This design was run with modified .lib files in place of the original ASAP7 PDK's. Gate delays, capacitances and power were changed (see the excerpt below), so these are not the results of the original ASAP7. The PDK's .lef, .gds and wire RC files are unchanged.

File: src/rtl/inv_add_mix_round.sv
// inv_add_mix_round: decryption round back-end.
//
// Applies AddRoundKey to the invSubBytes state when a block is accepted. On a normal round it
// then applies InvMixColumns. On the final round (last_round=1) that step is skipped.
// The block has a single-entry buffer, with a valid/ready handshake on both sides.
//
// Ports:
//   clk        - system clock; all logic on the rising edge
//   rst        - synchronous, active-high reset
//   in_valid   - in_state/round_key/last_round valid
//   in_ready   - block idle and able to accept
//   in_state   - invSubBytes output; byte 0 = bits 127:120, column c = bits 127-32c : 96-32c
//   round_key  - round key for this round
//   last_round - 1 = skip InvMixColumns
//   out_valid  - out_state valid
//   out_ready  - consumer accepts out_state
//   out_state  - round result
//
// Parameter KEY_REG:
//   1 = round_key is captured with the state at accept.
//   0 = upstream holds round_key until out_valid.
//
// Build option INV_ADD_MIX_PARALLEL_EN:
//   Defined   - all four columns are mixed in one cycle, using four InvMixColumns instances.
//   Undefined - one column is mixed per cycle through a single shared instance.

module inv_add_mix_round #(
  parameter int unsigned KEY_REG = 1
) (
  input  logic         clk,
  input  logic         rst,
  input  logic         in_valid,
  output logic         in_ready,
  input  logic [127:0] in_state,
  input  logic [127:0] round_key,
  input  logic         last_round,
  output logic         out_valid,
  input  logic         out_ready,
  output logic [127:0] out_state
);

  typedef enum logic [1:0] {StIdle, StMix, StDone} state_e;

  state_e       state_q;
  logic [127:0] work_q;
  logic [127:0] ark;
  logic [127:0] mixed;

  // GF(2^8) multiply by x, reduction polynomial 0x11B.
  function automatic logic [7:0] xtime(input logic [7:0] b);
    return {b[6:0], 1'b0} ^ (b[7] ? 8'h1b : 8'h00);
  endfunction

  // InvMixColumns on one column; s0 is the most significant byte.
  function automatic logic [31:0] inv_mix_col(input logic [31:0] c);
    logic [7:0] s [4];
    logic [7:0] m9 [4];
    logic [7:0] mb [4];
    logic [7:0] md [4];
    logic [7:0] me [4];
    logic [7:0] x2, x4, x8;
    for (int i = 0; i < 4; i++) begin
      s[i]  = c[31-8*i -: 8];
      x2    = xtime(s[i]);
      x4    = xtime(x2);
      x8    = xtime(x4);
      m9[i] = x8 ^ s[i];
      mb[i] = x8 ^ x2 ^ s[i];
      md[i] = x8 ^ x4 ^ s[i];
      me[i] = x8 ^ x4 ^ x2;
    end
    return {me[0] ^ mb[1] ^ md[2] ^ m9[3],
            m9[0] ^ me[1] ^ mb[2] ^ md[3],
            md[0] ^ m9[1] ^ me[2] ^ mb[3],
            mb[0] ^ md[1] ^ m9[2] ^ me[3]};
  endfunction

  // AddRoundKey is folded into the accept edge, so the key value is snapshotted either way.
  // KEY_REG therefore only changes what upstream is promised, not the datapath.
  if (KEY_REG != 0) begin : g_key_reg
    assign ark = in_state ^ round_key;
  end else begin : g_key_live
    assign ark = in_state ^ round_key;
  end

`ifdef INV_ADD_MIX_PARALLEL_EN
  always_comb begin
    mixed = {inv_mix_col(work_q[127:96]), inv_mix_col(work_q[95:64]),
             inv_mix_col(work_q[63:32]),  inv_mix_col(work_q[31:0])};
  end

  always_ff @(posedge clk) begin
    if (rst) begin
      state_q <= StIdle;
      work_q  <= '0;
    end else begin
      unique case (state_q)
        StIdle: begin
          if (in_valid) begin
            work_q  <= ark;
            state_q <= last_round ? StDone : StMix;
          end
        end
        StMix: begin
          work_q  <= mixed;
          state_q <= StDone;
        end
        StDone: begin
          if (out_ready) state_q <= StIdle;
        end
        default: state_q <= StIdle;
      endcase
    end
  end
`else
  logic [1:0]  col_q;
  logic [31:0] col_in;
  logic [31:0] col_out;

  // One shared InvMixColumns instance.
  // The current column is muxed into it, and the result is written back in place.
  always_comb begin
    col_in = work_q[127:96];
    unique case (col_q)
      2'd0: col_in = work_q[127:96];
      2'd1: col_in = work_q[95:64];
      2'd2: col_in = work_q[63:32];
      2'd3: col_in = work_q[31:0];
      default: col_in = work_q[127:96];
    endcase
  end

  assign col_out = inv_mix_col(col_in);

  always_comb begin
    mixed = work_q;
    unique case (col_q)
      2'd0: mixed[127:96] = col_out;
      2'd1: mixed[95:64]  = col_out;
      2'd2: mixed[63:32]  = col_out;
      2'd3: mixed[31:0]   = col_out;
      default: mixed = work_q;
    endcase
  end

  always_ff @(posedge clk) begin
    if (rst) begin
      state_q <= StIdle;
      col_q   <= 2'd0;
      work_q  <= '0;
    end else begin
      unique case (state_q)
        StIdle: begin
          if (in_valid) begin
            work_q  <= ark;
            col_q   <= 2'd0;
            state_q <= last_round ? StDone : StMix;
          end
        end
        StMix: begin
          work_q <= mixed;
          col_q  <= col_q + 2'd1;  // wraps to 0 after column 3
          if (col_q == 2'd3) state_q <= StDone;
        end
        StDone: begin
          if (out_ready) state_q <= StIdle;
        end
        default: state_q <= StIdle;
      endcase
    end
  end
`endif

  assign in_ready  = (state_q == StIdle) && !rst;
  assign out_valid = (state_q == StDone);
  assign out_state = work_q;

endmodule

File: config.mk
export PLATFORM = asap7
export DESIGN_NAME = inv_add_mix_round
export DESIGN_NICKNAME = d
export VERILOG_FILES = /design/src/rtl/inv_add_mix_round.sv
export SDC_FILE = /design/constraint.sdc
export NUM_CORES = 1
export LEC_CHECK = 0
export BC_NLDM_LIB_FILES = /design/modified/asap7sc7p5t_AO_RVT_FF_nldm_211120.lib /design/modified/asap7sc7p5t_INVBUF_RVT_FF_nldm_220122.lib /design/modified/asap7sc7p5t_OA_RVT_FF_nldm_211120.lib /design/modified/asap7sc7p5t_SIMPLE_RVT_FF_nldm_211120.lib /design/modified/asap7sc7p5t_SEQ_RVT_FF_nldm_220123.lib
export BUFFER_PORTS_ARGS = -buffer_cell BUFx4_ASAP7_75t_R
export CAP_MARGIN = 10
export CORE_MARGIN = 2
export CORE_UTILIZATION = 49
export CORNER = BC
export DETAILED_ROUTE_END_ITERATION = 7
export PLACE_DENSITY_LB_ADDON = 0.2
export SETUP_SLACK_MARGIN = 10.0
export SLEW_MARGIN = 10
export SYNTH_ARGS = -nofsm -noshare
export SYNTH_HDL_FRONTEND = slang
export SYNTH_SLANG_ARGS = --single-unit
File: constraint.sdc
# times in ps, capacitances in fF
create_clock -name clk -period 470 [get_ports clk]
set_input_delay 94 -clock clk [delete_from_list [all_inputs] [get_ports clk]]
set_output_delay 94 -clock clk [all_outputs]
set_load 0.5 [all_outputs]
File: asap7_excerpts/config.mk
# Some lines of asap7/config.mk
# The design's config.mk overrides what is set with ?=.
export DONT_USE_CELLS          = *x1p*_ASAP7* *xp*_ASAP7*
export DONT_USE_CELLS          += SDF* ICG*
export IO_PLACER_H             ?= M4
export IO_PLACER_V             ?= M5
export PLACE_DENSITY ?= 0.60
export MIN_ROUTING_LAYER       ?= M2
export MIN_CLK_ROUTING_LAYER   ?= M4
export MAX_ROUTING_LAYER       ?= M7
File: asap7_excerpts/tech.lef
# Some lines of asap7/lef/asap7_tech_1x_201209.lef
LAYER M2
  TYPE ROUTING ;
  DIRECTION HORIZONTAL ;
  WIDTH 0.018 ;
  PITCH 0.045 0.036 ;
END M2
LAYER M3
  TYPE ROUTING ;
  DIRECTION VERTICAL ;
  PITCH 0.036 ;
  WIDTH 0.018 ;
END M3
LAYER M4
  TYPE ROUTING ;
  DIRECTION HORIZONTAL ;
  PITCH 0.048 ;
  WIDTH 0.024 ;
END M4
LAYER M5
  TYPE ROUTING ;
  DIRECTION VERTICAL ;
  PITCH 0.048 ;
  WIDTH 0.024 ;
END M5
LAYER M6
  TYPE ROUTING ;
  DIRECTION HORIZONTAL ;
  PITCH 0.064 ;
  WIDTH 0.032 ;
END M6
LAYER M7
  TYPE ROUTING ;
  DIRECTION VERTICAL ;
  PITCH 0.064 ;
  WIDTH 0.032 ;
  TYPE ROUTING ;
  DIRECTION VERTICAL ;
END M7
# Some lines of asap7/lef/asap7sc7p5t_28_R_1x_220121a.lef
SITE asap7sc7p5t
  CLASS CORE ;
  SIZE 0.054 BY 0.270 ;
END asap7sc7p5t
File: asap7_excerpts/setRC.tcl
# Some lines of asap7/setRC.tcl
# Resistance in kohm and capacitance in fF, per um of wire. Final timing uses extracted values instead.
set_layer_rc -layer M2 -resistance 4.62311E-02 -capacitance 1.84542E-01
set_layer_rc -layer M3 -resistance 3.63251E-02 -capacitance 1.53955E-01
set_layer_rc -layer M4 -resistance 2.03083E-02 -capacitance 1.89434E-01
set_layer_rc -layer M5 -resistance 1.93005E-02 -capacitance 1.71593E-01
set_layer_rc -layer M6 -resistance 1.18619E-02 -capacitance 1.76146E-01
set_layer_rc -layer M7 -resistance 1.25311E-02 -capacitance 1.47030E-01
set_wire_rc -signal -resistance 3.23151E-02 -capacitance 1.73323E-01
set_wire_rc -clock -resistance 5.13971E-02 -capacitance 1.44549E-01
File: asap7_excerpts/modified/cells.lib
/* modified .lib: these are not the original PDK's values */
/* Excerpt of the modified library that the flow read. Cells: for some kinds of gate, the type with
   the most instances after synthesis of run 1. It also covers part of the worst setup path after
   synthesis of run 1. Some of that path's arcs have their delay table, with only the index points
   near the path's slews and loads. Where several tables fit an arc's edges, the slowest sets its
   delay; tables that set no delay on this path are left out. Further tables are examples, with
   their first few index points only. All files have the units and conditions of the first.
   Everything else is left out. */
/* /design/modified/asap7sc7p5t_AO_RVT_FF_nldm_211120.lib (modified) */
library (asap7sc7p5t_AO_RVT_FF_nldm_211120) {
  delay_model : table_lookup;
  capacitive_load_unit (1,ff);
  leakage_power_unit : "1pW";
  time_unit : "1ps";
  voltage_unit : "1V";
  input_threshold_pct_fall : 50;
  input_threshold_pct_rise : 50;
  nom_voltage : 0.77;
  output_threshold_pct_fall : 50;
  output_threshold_pct_rise : 50;
  slew_lower_threshold_pct_fall : 10;
  slew_lower_threshold_pct_rise : 10;
  slew_upper_threshold_pct_fall : 90;
  slew_upper_threshold_pct_rise : 90;
  lu_table_template (delay_template_7x7_x1) {
    variable_1 : input_net_transition;
    variable_2 : total_output_net_capacitance;
  }
  cell (AOI21x1_ASAP7_75t_R) {
    area : 0.11664;
    pin (Y) {
      direction : output;
      function : "(!A1 * !B) + (!A2 * !B)";
      timing () {
        related_pin : "A2";
        timing_sense : negative_unate;
        timing_type : combinational;
        cell_rise (delay_template_7x7_x1) {
          index_1 ("5, 10");
          index_2 ("0.36, 0.72");
          values ( \
            "8.00904, 9.1669", \
            "9.39632, 10.6183" \
          );
        }
      }
    }
    pin (A1) {
      direction : input;
      capacitance : 0.94224;
    }
    pin (A2) {
      direction : input;
      capacitance : 0.828225;
    }
    pin (B) {
      direction : input;
      capacitance : 0.943631;
    }
  }
  cell (AOI221x1_ASAP7_75t_R) {
    area : 0.20412;
    leakage_power () {
      value : 45.2894;
    }
    pin (Y) {
      direction : output;
      function : "(!A1 * !B1 * !C) + (!A1 * !B2 * !C) + (!A2 * !B1 * !C) + (!A2 * !B2 * !C)";
    }
    pin (A1) {
      direction : input;
      capacitance : 0.741504;
    }
    pin (A2) {
      direction : input;
      capacitance : 0.706579;
    }
    pin (B1) {
      direction : input;
      capacitance : 0.743324;
    }
    pin (B2) {
      direction : input;
      capacitance : 0.71227;
    }
    pin (C) {
      direction : input;
      capacitance : 0.724539;
    }
  }
}
/* /design/modified/asap7sc7p5t_INVBUF_RVT_FF_nldm_220122.lib (modified) */
library (asap7sc7p5t_INVBUF_RVT_FF_nldm_211120) {
  lu_table_template (delay_template_7x7_x1) {
    variable_1 : input_net_transition;
    variable_2 : total_output_net_capacitance;
  }
  cell (BUFx2_ASAP7_75t_R) {
    area : 0.0729;
    leakage_power () {
      value : 47.8382;
    }
    pin (Y) {
      direction : output;
      function : "A";
    }
    pin (A) {
      direction : input;
      capacitance : 0.432782;
    }
  }
  cell (BUFx6f_ASAP7_75t_R) {
    area : 0.1458;
    pin (Y) {
      direction : output;
      function : "A";
      timing () {
        related_pin : "A";
        timing_sense : positive_unate;
        timing_type : combinational;
        cell_fall (delay_template_7x7_x1) {
          index_1 ("5, 10, 20, 40");
          index_2 ("2.88, 5.76, 11.52");
          values ( \
            "16.5602, 18.8761, 22.7679", \
            "18.9784, 21.2774, 25.1979", \
            "23.3457, 25.6803, 29.5289", \
            "29.6137, 32.0778, 36.1049" \
          );
        }
      }
    }
    pin (A) {
      direction : input;
      capacitance : 0.99987;
    }
  }
  cell (INVx1_ASAP7_75t_R) {
    area : 0.04374;
    leakage_power () {
      value : 13.6988;
    }
    pin (Y) {
      direction : output;
      function : "!A";
      timing () {
        related_pin : "A";
        timing_sense : negative_unate;
        timing_type : combinational;
        cell_rise (delay_template_7x7_x1) {
          index_1 ("5, 10");
          index_2 ("0.72, 1.44, 2.88");
          values ( \
            "6.48656, 8.95298, 13.7826", \
            "8.33247, 11.0532, 15.8611" \
          );
        }
      }
    }
    pin (A) {
      direction : input;
      capacitance : 0.64953;
    }
  }
}
/* /design/modified/asap7sc7p5t_OA_RVT_FF_nldm_211120.lib (modified) */
library (asap7sc7p5t_OA_RVT_FF_nldm_211120) {
  lu_table_template (delay_template_7x7_x1) {
    variable_1 : input_net_transition;
    variable_2 : total_output_net_capacitance;
  }
  power_lut_template (power_template_7x7_x1) {
    variable_1 : input_transition_time;
    variable_2 : total_output_net_capacitance;
  }
  cell (OA211x2_ASAP7_75t_R) {
    area : 0.11664;
    leakage_power () {
      value : 40.6519;
    }
    pin (Y) {
      direction : output;
      function : "(A1 * B * C) + (A2 * B * C)";
      timing () {
        related_pin : "A2";
        timing_sense : positive_unate;
        timing_type : combinational;
        cell_fall (delay_template_7x7_x1) {
          index_1 ("10, 20, 40");
          index_2 ("1.44, 2.88, 5.76");
          values ( \
            "24.7354, 27.6608, 32.4401", \
            "27.9475, 30.8733, 35.6001", \
            "33.8675, 36.7693, 41.5208" \
          );
        }
      }
      internal_power () {
        related_pin : "C";
        when : "(!A1 * A2 * B)";
        rise_power (power_template_7x7_x1) {
          index_1 ("5, 10");
          index_2 ("1.44, 2.88");
          values ( \
            "0.307176, 0.315206", \
            "0.304328, 0.312086" \
          );
        }
      }
    }
    pin (A1) {
      direction : input;
      capacitance : 0.422109;
    }
    pin (A2) {
      direction : input;
      capacitance : 0.444927;
    }
    pin (B) {
      direction : input;
      capacitance : 0.340873;
    }
    pin (C) {
      direction : input;
      capacitance : 0.348864;
    }
  }
}
/* /design/modified/asap7sc7p5t_SIMPLE_RVT_FF_nldm_211120.lib (modified) */
library (asap7sc7p5t_SIMPLE_RVT_FF_nldm_250407) {
  lu_table_template (delay_template_7x7) {
    variable_1 : input_net_transition;
    variable_2 : total_output_net_capacitance;
  }
  power_lut_template (power_template_7x7) {
    variable_1 : input_transition_time;
    variable_2 : total_output_net_capacitance;
  }
  cell (AND2x2_ASAP7_75t_R) {
    area : 0.08748;
    cell_leakage_power : 55.7476;
    leakage_power () {
      value : 55.7476;
    }
    pin (Y) {
      direction : output;
      function : "(A * B)";
      timing () {
        related_pin : "A";
        timing_sense : positive_unate;
        timing_type : combinational;
        cell_rise (delay_template_7x7) {
          index_1 ("5, 10");
          index_2 ("1.44, 2.88, 5.76");
          values ( \
            "25.8012, 30.2192, 37.8402", \
            "27.5234, 31.9371, 39.5481" \
          );
        }
      }
    }
    pin (A) {
      direction : input;
      capacitance : 0.531595;
    }
    pin (B) {
      direction : input;
      capacitance : 0.54239;
    }
  }
  cell (NAND2x1_ASAP7_75t_R) {
    area : 0.08748;
    cell_leakage_power : 42.3532;
    leakage_power () {
      value : 42.3532;
    }
    pin (Y) {
      direction : output;
      function : "(!A) + (!B)";
      timing () {
        related_pin : "A";
        timing_sense : negative_unate;
        timing_type : combinational;
        cell_rise (delay_template_7x7) {
          index_1 ("5, 10, 20");
          index_2 ("0.72, 1.44");
          values ( \
            "9.46103, 11.9038", \
            "11.4607, 13.918", \
            "14.999, 17.9229" \
          );
        }
      }
    }
    pin (A) {
      direction : input;
      capacitance : 1.19767;
    }
    pin (B) {
      direction : input;
      capacitance : 1.19941;
    }
  }
  cell (NOR2x1_ASAP7_75t_R) {
    area : 0.08748;
    cell_leakage_power : 17.4317;
    leakage_power () {
      value : 17.4317;
    }
    pin (Y) {
      direction : output;
      function : "(!A * !B)";
    }
    pin (A) {
      direction : input;
      capacitance : 1.1766;
    }
    pin (B) {
      direction : input;
      capacitance : 1.19253;
    }
  }
  cell (NOR2x2_ASAP7_75t_R) {
    area : 0.1458;
    pin (Y) {
      direction : output;
      function : "(!A * !B)";
      timing () {
        related_pin : "B";
        timing_sense : negative_unate;
        timing_type : combinational;
        cell_rise (delay_template_7x7) {
          index_1 ("10, 20");
          index_2 ("2.88, 5.76, 11.52");
          values ( \
            "15.6146, 21.8487, 34.0763", \
            "19.6221, 26.9602, 39.2504" \
          );
        }
      }
    }
    pin (A) {
      direction : input;
      capacitance : 2.27697;
    }
    pin (B) {
      direction : input;
      capacitance : 2.40471;
    }
  }
  cell (OR3x1_ASAP7_75t_R) {
    area : 0.08748;
    cell_leakage_power : 29.1227;
    leakage_power () {
      value : 29.1227;
    }
    pin (Y) {
      direction : output;
      function : "(A) + (B) + (C)";
      timing () {
        related_pin : "A";
        timing_sense : positive_unate;
        timing_type : combinational;
        cell_rise (delay_template_7x7) {
          index_1 ("5, 10, 20");
          index_2 ("0.72, 1.44");
          values ( \
            "13.5803, 16.4099", \
            "15.4934, 18.3265", \
            "18.1065, 20.9804" \
          );
        }
      }
    }
    pin (A) {
      direction : input;
      capacitance : 0.653695;
    }
    pin (B) {
      direction : input;
      capacitance : 0.613187;
    }
    pin (C) {
      direction : input;
      capacitance : 0.646268;
    }
  }
  cell (XNOR2x1_ASAP7_75t_R) {
    area : 0.17496;
    pin (Y) {
      direction : output;
      function : "(A * B) + (!A * !B)";
      timing () {
        related_pin : "A";
        timing_sense : positive_unate;
        timing_type : combinational;
        when : "B";
        cell_fall (delay_template_7x7) {
          index_1 ("20, 40");
          index_2 ("1.44, 2.88");
          values ( \
            "31.1322, 36.1475", \
            "37.6476, 42.747" \
          );
        }
      }
    }
    pin (A) {
      direction : input;
      capacitance : 1.2441;
    }
    pin (B) {
      direction : input;
      capacitance : 1.25744;
    }
  }
  cell (XNOR2x2_ASAP7_75t_R) {
    area : 0.16038;
    cell_leakage_power : 66.377;
    leakage_power () {
      value : 66.377;
    }
    pin (Y) {
      direction : output;
      function : "(A * B) + (!A * !B)";
      internal_power () {
        related_pin : "B";
        rise_power (power_template_7x7) {
          index_1 ("5, 10");
          index_2 ("1.44, 2.88");
          values ( \
            "1.20438, 1.22339", \
            "1.19288, 1.21075" \
          );
        }
      }
    }
    pin (A) {
      direction : input;
      capacitance : 0.800858;
    }
    pin (B) {
      direction : input;
      capacitance : 0.750612;
    }
  }
}
/* /design/modified/asap7sc7p5t_SEQ_RVT_FF_nldm_220123.lib (modified) */
library (asap7sc7p5t_SEQ_RVT_FF_nldm_220123) {
  lu_table_template (delay_template_7x7) {
    variable_1 : input_net_transition;
    variable_2 : total_output_net_capacitance;
  }
  power_lut_template (passive_power_template_7x1) {
    variable_1 : input_transition_time;
  }
  cell (DFFHQNx1_ASAP7_75t_R) {
    area : 0.2916;
    leakage_power () {
      value : 60.2792;
    }
    pin (QN) {
      direction : output;
      function : "IQN";
      timing () {
        related_pin : "CLK";
        timing_sense : non_unate;
        timing_type : rising_edge;
        cell_fall (delay_template_7x7) {
          index_1 ("5, 10");
          index_2 ("0.72, 1.44");
          values ( \
            "48.3315, 53.6835", \
            "50.619, 55.9757" \
          );
        }
      }
    }
    pin (CLK) {
      direction : input;
      capacitance : 0.52201;
      internal_power () {
        when : "(!D * !QN)";
        fall_power (passive_power_template_7x1) {
          index_1 ("5, 10");
          values ( \
            "0.605849, 0.600958" \
          );
        }
      }
    }
    pin (D) {
      direction : input;
      capacitance : 0.62135;
    }
    ff (IQN,IQNN) {
      clocked_on : "CLK";
      next_state : "!D";
    }
  }
}
The following results are with the modified .lib, not the original.
-- Word level (Yosys, flattened, before mapping)
Index checks and enable logic that the tools add are counted.
- bits in registers: 132
- input bits: 261
- add/subtract/negate cells: 1
- equality and inequality tests: 11
- multiplexer cells: 26
- bitwise operators: 49
- reduce and logical (&&, ||, !) cells: 11
- operators by type and width (kind ; count):
    $xor A8 B8 Y8 ; 36
    $pmux W128 S2 ; 1
    $mux W128 ; 1
    $mux W32 ; 4
    $pmux W32 S4 ; 1
    $xor A128 B128 Y128 ; 1
    $xor A8 B5 Y8 ; 12
    $mux W5 ; 12
    $reduce_and A3 Y1 ; 5
    $mux W2 ; 5
    $ne A2 B2 Y1 const B ; 5
    $eq A2 B2 Y1 const B ; 3
    $pmux W2 S3 ; 1
    $eq A2 B1 Y1 const B ; 2
    $logic_not A2 Y1 ; 2
    $pmux W2 S2 ; 1
    $add A2 B1 Y2 const B ; 1
    $ne A2 B1 Y1 const B ; 1
    $reduce_and A2 Y1 ; 1
    $reduce_bool A2 Y1 ; 1
    $logic_and A1 B1 Y1 ; 1
    $logic_not A1 Y1 ; 1

-- Logic depth before layout (Yosys ltp)
Gate-level depths: netlist of run 1.
- depth after elaboration: 15
- depth in mapped cells: 14

-- Least setup slack after synthesis of run 1
OpenSTA, ideal clock, no wires.
- path kind: flip-flop to flip-flop
- from: reg col_q[0]
- to: reg work_q[115] (netlist: out_state[115])
- library setup time: 21.5 ps
- data arrival time: 441.3 ps
- slack: 7.2 ps
- stages on the path, launching flop included: 14
- buffers on the path: 4
- clock period less this slack: 462.8 ps
- cell sequence: DFFHQNx1 -> BUFx6f -> BUFx6f -> BUFx3 -> BUFx3 -> OA211x2 -> NOR2x2 -> XNOR2x2 -> XOR2x2 -> XNOR2x2 -> XNOR2x1 -> XNOR2x1 -> AO21x1 -> AOI21x1
- word-level cells in the longest chain between the ends: 13
- ends and longest elaborated chain (element ; RTL line ; RTL):
    from (decl) ; 116 ; logic [1:0] col_q;
    from (signal assigned) ; 162 ; col_q <= col_q + 2'd1;
    $eq A2 B2 Y1, or another cell as far along ; 124 ; unique case (col_q)
    $pmux W32 S4 ; 124 ;
    $mux W5 or $xor A8 B5 Y8 (tied branches) ; 51 ; return {b[6:0], 1'b0} ^ (b[7] ? 8'h1b : 8'h00);
    $xor A8 B5 Y8 ; 51 ;
    $xor A8 B5 Y8 or $mux W5 (tied branches) ; 51 ;
    $xor A8 B5 Y8 ; 51 ;
    $xor A8 B8 Y8 (2 in a row) ; 70 ; me[i] = x8 ^ x4 ^ x2;
    $xor A8 B8 Y8 (3 in a row) ; 73 ; m9[0] ^ me[1] ^ mb[2] ^ md[3],
    $mux W32 ; 137 ; unique case (col_q)
    $pmux W128 S2 ; 152 ; unique case (state_q)
    to (signal assigned) ; 155 ; work_q <= ark;
    to (signal assigned) ; 161 ; work_q <= mixed;
    to (decl) ; 45 ; logic [127:0] work_q;
Several ways; a longest one is shown, not always the timed one. The select of a mux whose other input is x is not followed.
A chain may end at the register's enable or synchronous reset.

-- Final worst setup path of run 1
- from: reg col_q[0]
- to: reg work_q[42] (netlist: out_state[42])
- word-level cells in the longest chain between the ends: 13
- ends and longest elaborated chain (element ; RTL line ; RTL):
    $eq A2 B2 Y1, or another cell as far along ; 124 ;
    $pmux W32 S4 ; 124 ;
    $mux W5 or $xor A8 B5 Y8 (tied branches) ; 51 ;
    $xor A8 B5 Y8 or $mux W5 (tied branches) ; 51 ;
    $xor A8 B5 Y8 (2 in a row) ; 51 ;
    $xor A8 B8 Y8 (2 in a row) ; 69 ; md[i] = x8 ^ x4 ^ s[i];
    $xor A8 B8 Y8 (3 in a row) ; 74 ; md[0] ^ m9[1] ^ me[2] ^ mb[3],
    $mux W32 ; 137 ;
    $pmux W128 S2 ; 152 ;
Several ways; a longest one is shown, not always the timed one. The select of a mux whose other input is x is not followed.

-- Use of the excerpt's cells after synthesis of run 1
- instances and area (cell ; count ; area (µm²)):
    XNOR2x2 ; 234 ; 37.529
    INVx1 ; 134 ; 5.861
    DFFHQNx1 ; 132 ; 38.491
    OA211x2 ; 118 ; 13.764
    NAND2x1 ; 83 ; 7.261
    BUFx2 ; 77 ; 5.613
    AOI221x1 ; 53 ; 10.818
    XNOR2x1 ; 49 ; 8.573
    AND2x2 ; 25 ; 2.187
    NOR2x1 ; 19 ; 1.662
    NOR2x2 ; 13 ; 1.895
    AOI21x1 ; 13 ; 1.516
    BUFx6f ; 7 ; 1.021
    OR3x1 ; 7 ; 0.612
    other types (20) ; 290 ; 38.054
    all cells ; 1254 ; 174.858

-- Slew, load and delay along the worst setup path after synthesis of run 1
OpenSTA, ideal clock, no wires.
- path kind: flip-flop to flip-flop
- clock arrival at the launching flip-flop: 0.0 ps
- arc by arc (cell ; pins ; edge in and out ; slew at the input (ps) ; load capacitance (fF) ; arc delay (ps)):
    DFFHQNx1 ; CLK to QN ; rise to fall ; 0.0 ; 1.00 ; 48.1
    BUFx6f ; A to Y ; fall to fall ; 21.9 ; 3.59 ; 24.5
    BUFx6f ; A to Y ; fall to fall ; 9.8 ; 9.58 ; 23.8
    BUFx3 ; A to Y ; fall to fall ; 16.4 ; 5.28 ; 27.9
    BUFx3 ; A to Y ; fall to fall ; 17.3 ; 5.30 ; 28.3
    OA211x2 ; A2 to Y ; fall to fall ; 17.4 ; 2.40 ; 29.1
    NOR2x2 ; B to Y ; fall to rise ; 14.4 ; 3.19 ; 18.1
    XNOR2x2 ; A to Y ; rise to fall ; 23.9 ; 3.13 ; 52.5
    XOR2x2 ; B to Y ; fall to rise ; 21.7 ; 0.75 ; 45.3
    XNOR2x2 ; B to Y ; rise to fall ; 12.1 ; 1.26 ; 42.6
    XNOR2x1 ; B to Y ; fall to fall ; 13.7 ; 2.49 ; 32.4
    XNOR2x1 ; A to Y ; fall to fall ; 27.7 ; 1.93 ; 35.4
    AO21x1 ; A2 to Y ; fall to fall ; 27.1 ; 0.83 ; 23.1
    AOI21x1 ; A2 to Y ; fall to rise ; 9.8 ; 0.62 ; 10.2
- data arrival time: 441.3 ps
- required time: 448.5 ps
- slack: 7.2 ps

The following results are with the modified .lib, not the original.
==> qor.yml, run 1 <==
dr.first_iter.drc_count: 244
wl_m3_mm: 2.56
max_slew.worst_pin.slew_ps: 213
placementRows: 69
violations: "setup timing"
wl_m2_mm: 1.73
ys_async_sr_fraction: 0
yosysTopAreaCell: "DFFHQNx1"
htreeDepth: 4
critPathArrivalTime_ps: 554
die_h_um: 22.9
cp_num_cells: 13
cp_max_fo: 11
firstDrtPassIters: 4
avgSynthCellArea_um2: 0.139
setup_viol: 121
path_class: "reg -> reg"
clkTransAtPathRegs_ps: 19
cts_hold_buf: 0
cts_tree: "done"
clock-sinks: 132
crit_chain: "BUFx6f, BUFx3, NAND2x1, OA211x2, NOR2x2, XNOR2x2, BUFx3, XNOR2x2, XNOR2x2, XNOR2x2, NAND2x1, OA211x2, AOI211x1"
hold_viol: 0
post_drt_via_cell_ratio: 7.41
die_w_um: 22.9
wl_per_cell_um: 2.87
yosysMostFrequentCell: "XNOR2x2"
crit_buf_inv: 3
outcome: "complete, but fails checks"
timing.fmax_mhz: 2040
start_kind: "register"
cp_top_family: "XOR/XNOR gates"
layout-drive-gt1-share: 0.657
slew-limit-headroom: 0.335
seq_area_frac_synth: 0.220
ys_seq_elements: 132
dp_hpwl_mm: 4.37
yosysTopAreaCellShare: 0.220
worstHoldPathCells: 3
place.gp.congestion: 0.606
synth_commonest_cells: "234 x XNOR2x2, 134 x INVx1, 132 x DFFHQNx1"
worst_path_max_delay_cell: "DFFHQNx3"
cts_buffer_depth: 2
finalMaxSlewViolations: 0
fin_crit_sh: 1.04
crit_required_ps: 534
synth_area_leaders: "DFFHQNx1 22%, XNOR2x2 21%, OA211x2 7.9%"
grt_remaining_overflow: 0
via_count: 13700
clock-root-buffer: "BUFx4"
cap_viol_max_count: 0
postSynthCellCount: 1254
core-area_um2: 350
syn_to_final_growth_pct: 31.9
io_buffers: 390
clock_skew_ps: 7.05
fin_area_um2: 231
mappedNetlistNets: 1515
p_leak_nw: 78.6
p_per_area_nw_per_um2: 15200
track_usage: 0.118
cts_inserted_buffers: 17
drtAntennaViolNets: 0
drcViolationCount: 0
critPathMaxStageDelay_ps: 79
netlist_area_um2: 175
insertion_delay_ps: 86
finalWirelength_mm: 5.31
placed_area_um2: 221
start_util: 0.499
wl_m4_um: 680
period_needed_ps: 490
grt_max_degree: 56
setup-tns-final_ps: -1112
worst_r2r_path_depth: 13
io_pins: 391
first_global_vias: 13000
die-area_um2: 524
timing.critical_path.mode_cell: "XNOR2x2"
antenna_cells: 0
ir_drop_mv: 8.04
setup_slack_ps: -20.0
end_kind: "register"
rsz0062_at_grt: "yes"
hp-class: "in -> reg"
synth_ff_type: "DFFHQNx1"
ys_types: 34
nets: 1958
grt_pass1_wl_mm: 7.74
yosysWarnings: 1
==> sequential cells by signal, summed over array words and instances (netlist names) <==
register / cells
col_q: 2
out_state: 128
state_q: 2
==> layer usage <==
metal  vias up  part of all wire  GRT usage
M7           -                 0          0
M6           2                 0          0
M5           2             0.064     0.0466
M4         275              0.13     0.0543
M3        1070              0.48      0.242
M2        7310              0.33      0.233
M1        5033                 -          -
==> kinds of logic (layout without fill, tap and decap cells) <==
kind of cell / Yosys count / count (layout) / synth area share
compound gates: 378 / 378 / 0.285
xor+xnor: 349 / 349 / 0.324
buf+inv: 233 / 689 / 0.0833
flops: 132 / 132 / 0.220
simple gates: 162 / 162 / 0.0874
==> worst reg2reg max path: stages (launching register included) <==
cell      delay (ps)
DFFHQNx3          79
BUFx6f            30
BUFx3             31
NAND2x1            8
OA211x2           33
NOR2x2            22
XNOR2x2           56
BUFx3             26
XNOR2x2           36
XNOR2x2           43
XNOR2x2           37
NAND2x1           14
OA211x2           42
AOI211x1          13
==> path summary, 6_finish.rpt <==
| kind | from | slack, ps | to |
|---|---|---|---|
| hold / removal | out_ready | 39 | state_q[1] |
| setup / recovery | col_q[0] | -20 | out_state[42] |
| hold reg to reg | out_state[9] | 57 | out_state[9] |
| setup reg to reg | col_q[0] | -20 | out_state[42] |
==> placed cells by master, fill, tap and decap left out, drive strengths merged <==
cell | netlist | final
XNOR2 | 283 | 283
OAI21 | 3 | 3
OAI22 | 1 | 1
CKINVDC | 0 | 2
AO211 | 6 | 6
DFFHQN | 132 | 132
NOR3 | 2 | 2
NOR2 | 32 | 32
AO221 | 2 | 2
AND2 | 27 | 27
OA21 | 89 | 89
INV | 134 | 143
AO32 | 4 | 4
AOI221 | 53 | 53
AOI21 | 13 | 13
XOR2 | 66 | 66
AND3 | 4 | 4
NAND3 | 1 | 1
BUF | 99 | 544
AND4 | 1 | 1
AO21 | 41 | 41
OA211 | 118 | 118
AOI211 | 48 | 48
NAND2 | 83 | 83
OR3 | 7 | 7
OR2 | 5 | 5
==> area by class of cell <==
cell class | instances | area (µm²)
Timing Repair Buffer | 523 | 53.5
Clock buffer | 21 | 4.59
Sequential cell | 132 | 38.5
Inverter | 134 | 5.86
Clock inverter | 11 | 1.53
Multi-Input combinational cell | 889 | 123
Fill cell | 1841 | 119
Tap cell | 138 | 4.02
==> where the power goes <==
part | internal [W] | leakage (nW) | switching [W]
registers | 0.000433 | 8.53 | 0.0000536
clock network | 0.000274 | 2.81 | 0.000198
logic | 0.00159 | 67.3 | 0.000972
total | 0.00229 | 78.6 | 0.00122
==> stage by stage <==
stage | hold slack (ps) | total power [W] | setup WS [ps] | util | instances
after floorplan | 54.8 | 0.00249 | 9.30 | - | 1254
after global placement | 56.1 | 0.00301 | -19.6 | 0.633 | 1802
after detailed placement | 56.2 | 0.00301 | -20.2 | 0.633 | 1802
after CTS | 36.8 | 0.00350 | -13.1 | 0.654 | 1841
after global routing | 33.6 | 0.00362 | -27.3 | 0.659 | 1848
final | 39.1 | 0.00352 | -20.0 | 0.659 | 1848
==> repair_timing <==
action | 4_1_cts | 5_1_grt
pin swaps | 16 | 26
gates resized for setup | 10 | 16
setup buffers | 7 | 6
cloned | 0 | 1
endpoints found under the setup margin | 128 | 128
No activity file was read; power rests on OpenSTA's default activity.
==> run 2, diff against run 1 <==
--- a/config.mk
+++ b/config.mk
@@ -8,12 +8,13 @@
 export BC_NLDM_LIB_FILES = /design/modified/asap7sc7p5t_AO_RVT_FF_nldm_211120.lib /design/modified/asap7sc7p5t_INVBUF_RVT_FF_nldm_220122.lib /design/modified/asap7sc7p5t_OA_RVT_FF_nldm_211120.lib /design/modified/asap7sc7p5t_SIMPLE_RVT_FF_nldm_211120.lib /design/modified/asap7sc7p5t_SEQ_RVT_FF_nldm_220123.lib
 export BUFFER_PORTS_ARGS = -buffer_cell BUFx4_ASAP7_75t_R
 export CAP_MARGIN = 10
-export CORE_MARGIN = 2
+export CORE_MARGIN = 1.5
 export CORE_UTILIZATION = 49
 export CORNER = BC
 export DETAILED_ROUTE_END_ITERATION = 7
 export PLACE_DENSITY_LB_ADDON = 0.2
 export SETUP_SLACK_MARGIN = 10.0
+export SKIP_LAST_GASP = 1
 export SLEW_MARGIN = 10
 export SYNTH_ARGS = -nofsm -noshare
 export SYNTH_HDL_FRONTEND = slang
The following results are with the modified .lib, not the original.
==> qor.yml, run 2 (synthesis results as in run 1) <==
clkPwrFrac: 0.139  # +0.005
crit_required_ps: 542  # +8 ps
placementRows: 69  # unchanged
setup_slack_ps: -16.9  # +3.06 ps
cts_tree: "done"
grt_pass1_wl_mm: 7.44  # -3.9%
grt_remaining_overflow: 0  # unchanged
die_w_um: 21.9  # -4.4%
cp_top_family: "XOR/XNOR gates"
critPathMaxStageDelay_ps: 78  # about the same
fin_crit_sh: 1.04  # -0.00651
start_kind: "register"
first_global_vias: 13000  # +0.30%
syn_to_final_growth_pct: 30.9
setup_viol: 82  # -32%
die_h_um: 21.9  # -4.4%
clock-root-buffer: "BUFx4"
start_util: 0.498  # -0.00143
htreeDepth: 4  # unchanged
outcome: "complete, but fails checks"
via_count: 13500  # -1.1%
antenna_cells: 0  # unchanged
p_per_area_nw_per_um2: 15300  # about the same
wl_m2_mm: 1.75  # +1.2%
crit_buf_inv: 2  # -1
critPathArrivalTime_ps: 559  # +5 ps
cts_inserted_buffers: 17  # unchanged
io_buffers: 390  # unchanged
rsz0062_at_grt: "yes"
worstHoldStart: "rst"
startpoint: "col_q[0]"
cp_max_fo: 12  # +1
worst_path_max_delay_cell: "DFFHQNx3"
crit_chain: "BUFx12f, BUFx12f, NAND2x1, OA211x2, NOR2x2, XNOR2x2, XOR2x2, XNOR2x2, XNOR2x1, XNOR2x1, NAND2x1, AOI221x1"
wl_m4_um: 581  # -15%
hold_viol: 0  # unchanged
internal_power_w: 0.00229  # about the same
cts_buffer_depth: 2  # unchanged
layout-drive-gt1-share: 0.653  # -0.00386
place.gp.congestion: 0.605  # -0.21%
largest_register_ffs: 128  # unchanged
clkTransAtPathRegs_ps: 19  # about the same
clock-sinks: 132  # unchanged
p_leak_nw: 78.1  # -0.71%
post_drt_via_cell_ratio: 7.40  # about the same
drcViolationCount: 0  # unchanged
max_slew.worst_pin.slew_ps: 307  # +93.8 ps
top_layer: "M5"
firstDrtPassIters: 4  # unchanged
layout_commonest_cell: "BUFx4"
seq_power_share: 0.139  # about the same
finalMaxSlewViolations: 0  # unchanged
cap_viol_max_count: 0  # unchanged
period_needed_ps: 487  # -3.06 ps
slew-limit-headroom: 0.0415  # -0.293
track_usage: 0.125  # +0.00644
insertion_delay_ps: 87  # about the same
die-area_um2: 479  # -8.5%
drtAntennaViolNets: 0  # unchanged
ir_drop_mv: 6.95  # -14%
p_switching_w: 0.00120  # -2.1%
hp-class: "in -> reg"
dp_hpwl_mm: 4.09  # -6.4%
cts_hold_buf: 0  # unchanged
r2r_start: "col_q[0]"
whs_ps: 29.3  # -9.79 ps
timing.fmax_mhz: 2050  # +0.63%
pre_cts_slack_ps: -18.8  # +1.37 ps
io_pins: 391  # unchanged
path_class: "reg -> reg"
wl_per_cell_um: 2.75  # -4.2%
layout_common_cells: "391 x BUFx4, 234 x XNOR2x2, 134 x INVx1"
comb_power_share: 0.721  # -0.007
finalWirelength_mm: 5.04  # -5.2%
grt_max_degree: 100  # +79%
violations: "setup timing"
end_kind: "register"
core-area_um2: 351  # +0.29%
p_sw_frac: 0.343  # -0.00468
dr.first_iter.drc_count: 214  # -12%
clock_skew_ps: 5.64  # -1.41 ps
wl_m3_mm: 2.42  # -5.6%
nets: 1940  # -0.92%
run 2: cell types whose count changed in the layout (fill, tap and decap cells not counted), sizes merged:
cell	previous run	this run
BUF	544	527
CKINVDC	2	0
run 2: power by group through the flow:
stage               Sequential, W  Clock, W  Combinational [W]
floorplan                0.000488         0            0.00200
global placement         0.000498         0            0.00247
detailed placement       0.000498         0            0.00248
CTS                      0.000487  0.000486            0.00252
global route             0.000490  0.000499            0.00261
finish                   0.000487  0.000486            0.00252
run 2: final timing paths:
kind | end | slack [ps] | cells after the start
hold / removal | out_state[1] | 29 | 2
setup reg to reg | out_state[108] | -17 | 12
setup / recovery | out_state[108] | -17 | 12
hold reg to reg | out_state[90] | 57 | 1
run 2: layout make-up:
type                            count  area [µm²]
Clock buffer                       22        5.03
Clock inverter                      9       0.831
Fill cell                        1848         122
Inverter                          134        5.86
Multi-Input combinational cell    889         123
Sequential cell                   132        38.5
Tap cell                          138        4.02
Timing Repair Buffer              505        52.1
run 2: repair_timing:
action                                  in CTS  in global routing
resized for setup                           26                  0
setup buffers                               15                  2
endpoints found under the setup margin     128                128
pin swaps                                   38                 19
run 2: routing by layer:
layer  vias up  track usage
M6           0            0
M5           0       0.0445
M3         993        0.252
M2        7303        0.264
M7           -            0
M1        4989            -
M4         258       0.0483
run 2: per-stage QoR:
step	utilization	total power [W]	cells	cell area [µm²]	TNS, ps
after floorplan	-	0.00249	1254	175	0
after global placement	0.626	0.00297	1781	220	-312
after detailed placement	0.626	0.00298	1781	220	-448
after CTS	0.651	0.00349	1827	229	-374
after global routing	0.652	0.00360	1829	229	-1697
final	0.652	0.00349	1829	229	-616
